$ cat config.mk
export PLATFORM = ihp-sg13g2
export DESIGN_NAME = mips_run_monitor
export DESIGN_NICKNAME = d
export VERILOG_FILES = /design/src/rtl/mips_run_monitor.sv
export SDC_FILE = /design/constraint.sdc
export NUM_CORES = 1
export LEC_CHECK = 0
export BUFFER_PORTS_ARGS = -buffer_cell sg13g2_buf_2
export CAP_MARGIN = 20
export CORE_MARGIN = 20
export CORE_UTILIZATION = 40
export CTS_CLUSTER_SIZE = 4
export DETAILED_ROUTE_END_ITERATION = 16
export GPL_TIMING_DRIVEN = 0
export HOLD_SLACK_MARGIN = 0.1
export PLACE_DENSITY_LB_ADDON = 0.12
export SYNTH_ARGS = -nofsm -noshare
export SYNTH_HDL_FRONTEND = slang
export SYNTH_SLANG_ARGS = --single-unit
export TNS_END_PERCENT = 20
$ cat constraint.sdc
create_clock -name clk -period 1.1 [get_ports clk]
set_input_delay 0.11 -clock clk [delete_from_list [all_inputs] [get_ports clk]]
set_output_delay 0.11 -clock clk [all_outputs]
set_load 0.01 [all_outputs]
$ cat src/rtl/mips_run_monitor.sv
`default_nettype none
// +--------------------------------------------------------------------------+
// | Module      : mips_run_monitor                                           |
// | Description : Run-control and result-readout unit for the single-cycle  |
// |               MIPS core. Ends a program run on end-PC, PC stall or       |
// |               cycle-budget timeout. It then raises halt_req and streams  |
// |               a window of data-memory words out over a valid/ready port. |
// | Revision    : 1.0  initial release                                       |
// +--------------------------------------------------------------------------+
// | Ports                                                                    |
// |   clk          in   clock, all state on rising edge                      |
// |   reset_n      in   asynchronous active-low reset                        |
// |   pc_in        in   core PC                                              |
// |   mem_addr     out  data-memory read address (driven in LOAD)            |
// |   mem_rdata    in   data-memory read data, combinational on mem_addr     |
// |   halt_req     out  request core to freeze (high after the run ends)     |
// |   pc_change    out  registered "PC differs from previous cycle"          |
// |   dump_valid   out  dump word available                                 |
// |   dump_ready   in   sink accepts word                                    |
// |   dump_data    out  dumped word                                         |
// |   dump_index   out  offset of dump_data within the window                |
// |   done         out  run finished and dump complete                       |
// |   cause        out  00 none, 01 end PC, 10 stall, 11 timeout             |
// |   cycle_count  out  cycles spent in RUN, saturating                      |
// +--------------------------------------------------------------------------+
module mips_run_monitor #(
  parameter int              PC_W      = 32,
  parameter int              ADDR_W    = 8,
  parameter int              DATA_W    = 32,
  parameter logic [PC_W-1:0] END_PC    = PC_W'(32'hA0),
  parameter int              DUMP_BASE = 50,
  parameter int              DUMP_CNT  = 21,
  parameter int              STALL_CYC = 16,
  parameter int              MAX_CYC   = 100000,
  parameter int              CNT_W     = 32
) (
  input  logic              clk,
  input  logic              reset_n,
  input  logic [PC_W-1:0]   pc_in,
  output logic [ADDR_W-1:0] mem_addr,
  input  logic [DATA_W-1:0] mem_rdata,
  output logic              halt_req,
  output logic              pc_change,
  output logic              dump_valid,
  input  logic              dump_ready,
  output logic [DATA_W-1:0] dump_data,
  output logic [ADDR_W-1:0] dump_index,
  output logic              done,
  output logic [1:0]        cause,
  output logic [CNT_W-1:0]  cycle_count
);

  // --------------------------------------------------------------------------
  // Derived constants
  // --------------------------------------------------------------------------
  // The stall counter never has to hold more than STALL_CYC, so it is sized
  // to that rather than to the full cycle-counter width.
  localparam int                STALL_W    = $clog2(STALL_CYC + 1);
  localparam logic [STALL_W-1:0] STALL_LAST = STALL_W'(STALL_CYC - 1);
  localparam logic [CNT_W-1:0]  MAX_LAST   = CNT_W'(MAX_CYC - 1);
  localparam logic [ADDR_W-1:0] BASE_ADDR  = ADDR_W'(DUMP_BASE);
  // An empty window skips the dump states, so LAST_IDX only matters when
  // DUMP_CNT is non-zero; clamp it to avoid a negative constant otherwise.
  localparam int                LAST_INT   = (DUMP_CNT > 0) ? DUMP_CNT - 1 : 0;
  localparam logic [ADDR_W-1:0] LAST_IDX   = ADDR_W'(LAST_INT);
  localparam bit                HAS_DUMP   = (DUMP_CNT > 0);

  localparam logic [1:0] CAUSE_NONE    = 2'b00;
  localparam logic [1:0] CAUSE_END     = 2'b01;
  localparam logic [1:0] CAUSE_STALL   = 2'b10;
  localparam logic [1:0] CAUSE_TIMEOUT = 2'b11;

  // --------------------------------------------------------------------------
  // State
  // --------------------------------------------------------------------------
  typedef enum logic [1:0] {
    ST_RUN  = 2'd0,
    ST_LOAD = 2'd1,
    ST_SEND = 2'd2,
    ST_DONE = 2'd3
  } state_t;

  state_t             state;
  state_t             state_next;

  logic [PC_W-1:0]    pc_q;
  logic               pc_valid;   // pc_q holds a real sample (not the reset value)
  logic [STALL_W-1:0] stall_cnt;
  logic [ADDR_W-1:0]  idx;

  logic               pc_same;
  logic               hit_end;
  logic               hit_stall;
  logic               hit_timeout;
  logic               exit_run;
  logic [1:0]         exit_cause;

  // --------------------------------------------------------------------------
  // Exit detection (combinational, evaluated on the current cycle)
  // --------------------------------------------------------------------------
  // The first cycle after reset has no previous PC to compare against, so it
  // neither counts as a stall cycle nor produces a pc_change pulse.
  assign pc_same     = pc_valid && (pc_in == pc_q);
  assign hit_end     = (pc_in == END_PC);
  assign hit_stall   = pc_same && (stall_cnt == STALL_LAST);
  assign hit_timeout = (cycle_count == MAX_LAST);
  assign exit_run    = (state == ST_RUN) && (hit_end || hit_stall || hit_timeout);

  always_comb begin
    exit_cause = CAUSE_NONE;
    if (hit_end) begin
      exit_cause = CAUSE_END;
    end else if (hit_stall) begin
      exit_cause = CAUSE_STALL;
    end else if (hit_timeout) begin
      exit_cause = CAUSE_TIMEOUT;
    end
  end

  // --------------------------------------------------------------------------
  // FSM: state register
  // --------------------------------------------------------------------------
  always_ff @(posedge clk or negedge reset_n) begin
    if (!reset_n) begin
      state <= ST_RUN;
    end else begin
      state <= state_next;
    end
  end

  // --------------------------------------------------------------------------
  // FSM: next state and state-decoded outputs
  // --------------------------------------------------------------------------
  // halt_req is decoded from the registered state, so it rises on the edge
  // that leaves RUN and stays high in every later state.
  always_comb begin
    state_next = state;
    halt_req   = 1'b1;
    done       = 1'b0;
    dump_valid = 1'b0;
    mem_addr   = '0;
    unique case (state)
      ST_RUN: begin
        halt_req = 1'b0;
        if (exit_run) begin
          state_next = HAS_DUMP ? ST_LOAD : ST_DONE;
        end
      end
      ST_LOAD: begin
        // Address wraps modulo 2^ADDR_W for windows that run past the top.
        mem_addr   = BASE_ADDR + idx;
        state_next = ST_SEND;
      end
      ST_SEND: begin
        dump_valid = 1'b1;
        if (dump_ready) begin
          state_next = (idx == LAST_IDX) ? ST_DONE : ST_LOAD;
        end
      end
      ST_DONE: begin
        done = 1'b1;
      end
      default: begin
        state_next = ST_RUN;
      end
    endcase
  end

  // --------------------------------------------------------------------------
  // PC tracking (active in every state)
  // --------------------------------------------------------------------------
  always_ff @(posedge clk or negedge reset_n) begin
    if (!reset_n) begin
      pc_q      <= '0;
      pc_valid  <= 1'b0;
      pc_change <= 1'b0;
    end else begin
      pc_q      <= pc_in;
      pc_valid  <= 1'b1;
      pc_change <= pc_valid && (pc_in != pc_q);
    end
  end

  // --------------------------------------------------------------------------
  // Run counters and exit cause
  // --------------------------------------------------------------------------
  // On the exit cycle the counters are left untouched so cycle_count reports
  // the value the exit condition was evaluated against.
  always_ff @(posedge clk or negedge reset_n) begin
    if (!reset_n) begin
      cycle_count <= '0;
      stall_cnt   <= '0;
      cause       <= CAUSE_NONE;
    end else if (state == ST_RUN) begin
      if (exit_run) begin
        cause <= exit_cause;
      end else begin
        if (cycle_count != {CNT_W{1'b1}}) begin
          cycle_count <= cycle_count + CNT_W'(1);
        end
        if (pc_same) begin
          stall_cnt <= stall_cnt + STALL_W'(1);
        end else begin
          stall_cnt <= '0;
        end
      end
    end
  end

  // --------------------------------------------------------------------------
  // Dump datapath
  // --------------------------------------------------------------------------
  // dump_data / dump_index are only written in LOAD, which makes them stable
  // for the whole SEND phase regardless of how long the sink stalls.
  always_ff @(posedge clk or negedge reset_n) begin
    if (!reset_n) begin
      idx        <= '0;
      dump_data  <= '0;
      dump_index <= '0;
    end else begin
      if (state == ST_LOAD) begin
        dump_data  <= mem_rdata;
        dump_index <= idx;
      end
      if ((state == ST_SEND) && dump_ready && (idx != LAST_IDX)) begin
        idx <= idx + ADDR_W'(1);
      end
    end
  end

endmodule
`default_nettype wire
==> results.toml, run 1 <==
[routing]
drtAntennaViolNets = 0
route.vias.total = 4666
drt_iter0_markers = 188
top_layer_used = "Metal5"
detail_route.vias_per_cell = 5.796
wl_um = 24270
wl_metal3_um = 10840
metal2_length_um = 12990
route.metal4.wl_um = 427
wl_per_cell_um = 30.15
drcViolationCount = 0
drtPass1Iterations = 4

[place]
post-place-ws_ns = -0.6939
dpl.hpwl_um = 17140
gp_congestion = 0.5462
dpl_cell_area_um2 = 11880
portBuffers = 152

[pwr]
leakage_nw = 741.2
cellPowerDensity_nw_per_um2 = 847.9
vdd_drop_max_mv = 10.91
finalPower_mw = 12.81

[global_routing]
grt_pass1_vias = 5043
antenna_found_initial = 0
grt-ovfl-total = 0
grt_usage_pct = 8.200
grt_max_degree = 17
grt_pass1_wl_um = 36890

[timing]
finalCritPeriodShare_pct = 132.8
hold_viol = 0
rsz0062_at_grt = "true"
relSlewSlack_pct = 90.11
drv_fanout = 1
fin_crit_ns = 1.461
max_clock_freq_ghz = 0.6846
slew_violations = 0
fin_ws_ns = -0.3608
setup_viol = 48
worst_pin_slew_ns = 0.2479
clock_skew_ns = 0.003261

[clock_tree]
clk_latency_ns = 0.37
cts_sinks = 123
cts_tree = "built"
clk_pin_slew_ns = 0.02
htree_levels = 5
clock_path_buffers = 3
root_buffer = "buf_8"
cts_buffers = 49

[setup_path]
crit_chain = "and4_1, nand4_1, nor4_2, nor3_2, buf_4, buf_16, buf_16, buf_16, nand3_1, xnor2_1"
crit_path_max_fanout = 8
worstPathArrival_ns = 1.69
worst-setup-path-type = "flop to flop"
critical-path-max-stage-delay_ns = 0.22
crit_path_top_delay_cell = "nor4_2"
end_kind = "flop"
critPathLaunchType = "flop"
critPathMostFrequentCell = "buf_16"
required_ns = 1.33

[floorplanning]
die_h_um = 199.7
die_w_um = 199.7
die_area_um2 = 39890
core_area_um2 = 24700
rows = 41
start_util_pct = 41.32
tapCellCount = 0
io_pins = 153

[synth]
syn_area_um2 = 10210
synth_seq_area_share_pct = 59.04
synth.avg_cell_area_um2 = 21.62
synth_cells = 472
synth-warning-count = 1
ys_types = 32
ys_seq_elements = 123
synth_nets = 539
ys.flop_type = "dfrbpq_1"

[layout]
drive_gt1_share_pct = 35.28
final_area_um2 = 15110
final_common_cell = "buf_2"
syn_to_final_growth_pct = 48.07
final_nets = 867
mostFrequentLayoutCells = "buf_2 (165), dfrbpq_1 (105), xnor2_1 (73)"
fillers = 1198
num_antenna_cells = 0

[outcome]
status = "finished, violations left"
failed_checks = "fanout limit, setup timing"

[job]
cap_violations = 0

[min_path]
hold_class = "input pin to flop"
==> worst max-delay path, delay by kind of cell (launching register included) <==
kind                   cells  cell delay, ns
XOR/XNOR                   1            0.09
buffers and inverters      4            0.32
flip-flops                 1            0.18
AND/OR/NAND/NOR            5            0.75
==> state kept, by name (all words and copies together) (netlist names) <==
register and count:
cycle_count 32, dump_data 32, pc_q 32, dump_index 8
idx 8, stall_cnt 5, cause 2, state 2
pc_change 1, pc_valid 1
==> routing by layer <==
metal,global-route usage (%),vias to the layer above
Metal3,12.88,77
Metal4,0.07859,2
Metal1,-,2427
Metal5,0,-
Metal2,20.73,2160
==> cells in the mapped netlist (all sizes together) (3+ instances only) <==
cell	n	area share [%]
a21o	6	0.75
a21oi	7	0.62
and2	18	1.6
and3	6	0.75
and4	10	1.4
buf	33	3.6
dfrbpq	123	59
inv	11	0.59
mux2	38	6.8
nand2	11	0.78
nand2b	5	0.44
nand3	29	2.6
nand4	30	3.2
nor2	16	1.1
nor2b	7	0.62
nor3	11	1.2
nor4	22	2.8
o21ai	6	0.53
or4	3	0.43
xnor2	73	10
==> where the power goes <==
part | switching [mW] | internal, mW | total [mW]
Combinational | 0.225 | 0.313 | 0.538
Clock | 1.72 | 4.34 | 6.06
Sequential | 0.0527 | 6.16 | 6.21
Total | 2.00 | 10.8 | 12.8
==> path summary, 6_finish.rpt <==
kind	from	endpoint	slack, ns	cells after the start
worst max-delay path	cycle_count[0]$_DFFE_PN0P_	cycle_count[22]$_DFFE_PN0P_	-0.36	10
worst min-delay path	pc_in[5]	pc_change$_DFF_PN0_	0.15	6
min in group asynchronous	reset_n	dump_data[6]$_DFFE_PN0P_	0.26	3
max in group asynchronous	reset_n	dump_index[5]$_DFFE_PN0P_	0.25	5
worst max register to register	cycle_count[0]$_DFFE_PN0P_	cycle_count[22]$_DFFE_PN0P_	-0.36	10
worst min register to register	pc_valid$_DFF_PN0_	pc_change$_DFF_PN0_	0.28	1
==> through the flow <==
stage          cells  hold WS, ns  util, %  setup TNS [ns]
6_report         805       0.1542    61.19          -14.04
5_1_grt          805       0.1685    61.19          -17.70
4_1_cts          796       0.1266    60.70          -13.51
3_5_place_dp     660       0.2198    48.10          -28.91
3_3_place_gp     624       0.2199    47.04         -104.96
2_1_floorplan    472       0.1422        -          -4.017
==> timing repair <==
action	in CTS	in global routing
endpoints found under the hold margin	68	0
hold buffers	65	0
gates resized for setup	66	13
pin swaps	24	18
setup buffers	17	10
endpoints found under the setup margin	75	75
==> kinds of logic after synthesis <==
logic type      synth area share (%)
other cells                  0.07111
compound gates                 2.044
simple gates                   17.40
buf+inv                        4.160
xor+xnor                       10.52
mux                            6.756
flops                          59.04
==> layout make-up <==
type	instances	area, um2	area share, %
multi-input cells	304	3836	25.38
inverters	11	61.69	0.4082
tie cells	1	7.258	0.04803
flip-flops and latches	123	6058	40.09
clock inverters	5	27.22	0.1801
repair buffers	280	3143	20.79
clock buffers	51	1519	10.05
plain buffers	30	460.9	3.050
Power figures use the tool's default switching activity.
==> run 2: changes to the inputs <==
--- a/config.mk
+++ b/config.mk
@@ -13,7 +13,7 @@
 export DETAILED_ROUTE_END_ITERATION = 16
 export GPL_TIMING_DRIVEN = 0
 export HOLD_SLACK_MARGIN = 0.1
-export PLACE_DENSITY_LB_ADDON = 0.12
+export PLACE_DENSITY = 0.7
 export SYNTH_ARGS = -nofsm -noshare
 export SYNTH_HDL_FRONTEND = slang
 export SYNTH_SLANG_ARGS = --single-unit
==> run 2 against run 1 <==
The run still ends with fanout limit, setup timing unresolved. First-iteration DRC count increased by 26%. Final cell count up 2.2%. Worst hold slack improved by 0.049 ns. Die area is the same. Clock power barely moved. Via count up 5.8%. Critical path type unchanged. Largest power group unchanged.
==> results.toml, run 2 (synthesized netlist as in run 1, its figures left out) <==
[routing]
drtPass1Iterations = 4
drtAntennaViolNets = 0
wl_um = 26830
drt_iter0_markers = 237
drcViolationCount = 0
wl_per_cell_um = 32.60
route.vias.total = 4937
detail_route.vias_per_cell = 5.999

[clock_tree]
root_buffer = "buf_8"
clk_pin_slew_ns = 0.02
clk_latency_ns = 0.37
clock_path_buffers = 3
cts_sinks = 123
cts_tree = "built"
cts_buffers = 49
htree_levels = 5

[timing]
slew_violations = 0
finalCritPeriodShare_pct = 134.9
fin_ws_ns = -0.3838
max_clock_freq_ghz = 0.6739
setup_viol = 48
clock_skew_ns = 0.004451
drv_fanout = 1
hold_viol = 0
worst_pin_slew_ns = 0.2730
fin_crit_ns = 1.484
fin_hold_ws_ns = 0.2036
relSlewSlack_pct = 89.11
rsz0062_at_grt = "true"

[layout]
drive_gt1_share_pct = 37.91
top_regs = "cycle_count: 32 flops, dump_data: 32 flops, pc_q: 32 flops"
syn_to_final_growth_pct = 51.27
mostFrequentLayoutCells = "buf_2 (171), dfrbpq_1 (98), xnor2_1 (73)"
final_area_um2 = 15440
num_antenna_cells = 0
final_nets = 884
fillers = 1122
final_cells = 823
final_common_cell = "buf_2"

[global_routing]
grt_usage_pct = 8.885
grt_pass1_vias = 5291
antenna_found_initial = 0
grt-ovfl-total = 0
grt_max_degree = 17
grt_pass1_wl_um = 39440

[floorplanning]
tapCellCount = 0
rows = 41
die_h_um = 199.7
die_area_um2 = 39890
die_w_um = 199.7
io_pins = 153
start_util_pct = 41.32
core_area_um2 = 24700

[outcome]
status = "finished, violations left"
failed_checks = "fanout limit, setup timing"

[setup_path]
critPathLaunchType = "flop"
crit_path_top_delay_cell = "nor4_2"
worst-setup-path-type = "flop to flop"
crit_buf_inv = 4
required_ns = 1.33
worstPathArrival_ns = 1.71
critical-path-max-stage-delay_ns = 0.22
crit_start = "pc_q[22]$_DFF_PN0_"
end_kind = "flop"
timing.rr.end = "cycle_count[27]$_DFFE_PN0P_"
rr_startpoint = "pc_q[22]$_DFF_PN0_"
r2r_cells = 10
crit_chain = "xnor2_1, nand4_1, nor4_2, buf_1, nand4_1, buf_4, buf_8, buf_16, nand3_1, xnor2_1"
reg2reg_slack_ns = -0.38
crit_path_max_fanout = 8
cp_top_family = "simple AND/OR/NAND/NOR gates"

[min_path]
hold_start = "pc_in[5]"
hold_class = "input pin to flop"
holdPathStages = 6
whs_endpoint = "pc_change$_DFF_PN0_"

[pwr]
finalPower_mw = 12.87
cellPowerDensity_nw_per_um2 = 833.5
leakage_nw = 740.3
vdd_drop_max_mv = 11.11

[place]
placed_cells = 660
portBuffers = 152
gp_congestion = 0.5298
dpl_cell_area_um2 = 11880
dpl.hpwl_um = 17830

[job]
cap_violations = 0
[run 2: cell types whose count changed in the layout (fill, tap and decap cells not counted), sizes merged]
cell / before / now
buf: 296 / 314
[run 2: layout make-up]
class	instances	area, um2	area share (%)
Multi-Input combinational cell	304	3908	25.31
Timing Repair Buffer	299	3406	22.06
Sequential cell	123	6071	39.32
Clock inverter	5	27.22	0.1763
Clock buffer	52	1526	9.884
Buffer	28	431.8	2.797
Inverter	11	61.69	0.3996
Tie cell	1	7.258	0.04701
[run 2: metal layers]
layer   share of wire (%)  wire, um  global-route usage, %  vias up
Metal1                  -         -                      -     2462
Metal2                 54     14480                  22.18     2388
Metal3                 43     11590                  13.55       87
Metal4                2.8       757                 0.8757        0
Metal5                  0         0                      0        -
[run 2: repair_timing]
| item | in CTS | in global routing |
|---|---|---|
| hold buffers | 65 | 0 |
| pin swaps | 38 | 19 |
| setup buffers | 51 | 6 |
| hold endpoints to repair | 67 | 0 |
| endpoints found under the setup margin | 75 | 60 |
| resized for setup | 86 | 26 |
[run 2: report_power, final]
group          switching, mW  internal, mW
clock                   1.75          4.35
sequential            0.0470          6.17
combinational          0.244         0.319
total                   2.04          10.8
[run 2: per-stage QoR]
step / util [%] / TNS (ns) / worst slack, ns
floorplan: - / -4.017 / -0.1533
global placement: 47.04 / -100.69 / -0.7629
detailed placement: 48.10 / -27.78 / -0.7353
CTS: 61.58 / -12.29 / -0.3250
global route: 62.51 / -17.16 / -0.4362
finish: 62.51 / -14.36 / -0.3838
[run 2: worst max path at each step]
| stage | end | slack, ns | depth (start not counted) |
|---|---|---|---|
| after global placement | cycle_count[19]$_DFFE_PN0P_ | -0.76 | 1 |
| after global routing | cycle_count[27]$_DFFE_PN0P_ | -0.44 | 10 |
| after floorplan | cycle_count[17]$_DFFE_PN0P_ | -0.15 | 9 |
| final | cycle_count[27]$_DFFE_PN0P_ | -0.38 | 10 |
| after CTS | cycle_count[27]$_DFFE_PN0P_ | -0.33 | 10 |
| after detailed placement | cycle_count[27]$_DFFE_PN0P_ | -0.74 | 12 |
[run 2: worst register-to-register path, stage delays in order (launching register included)]
cell,delay (ns)
dfrbpq_1,0.18
xnor2_1,0.09
nand4_1,0.18
nor4_2,0.22
buf_1,0.12
nand4_1,0.10
buf_4,0.14
buf_8,0.09
buf_16,0.08
nand3_1,0.05
xnor2_1,0.10
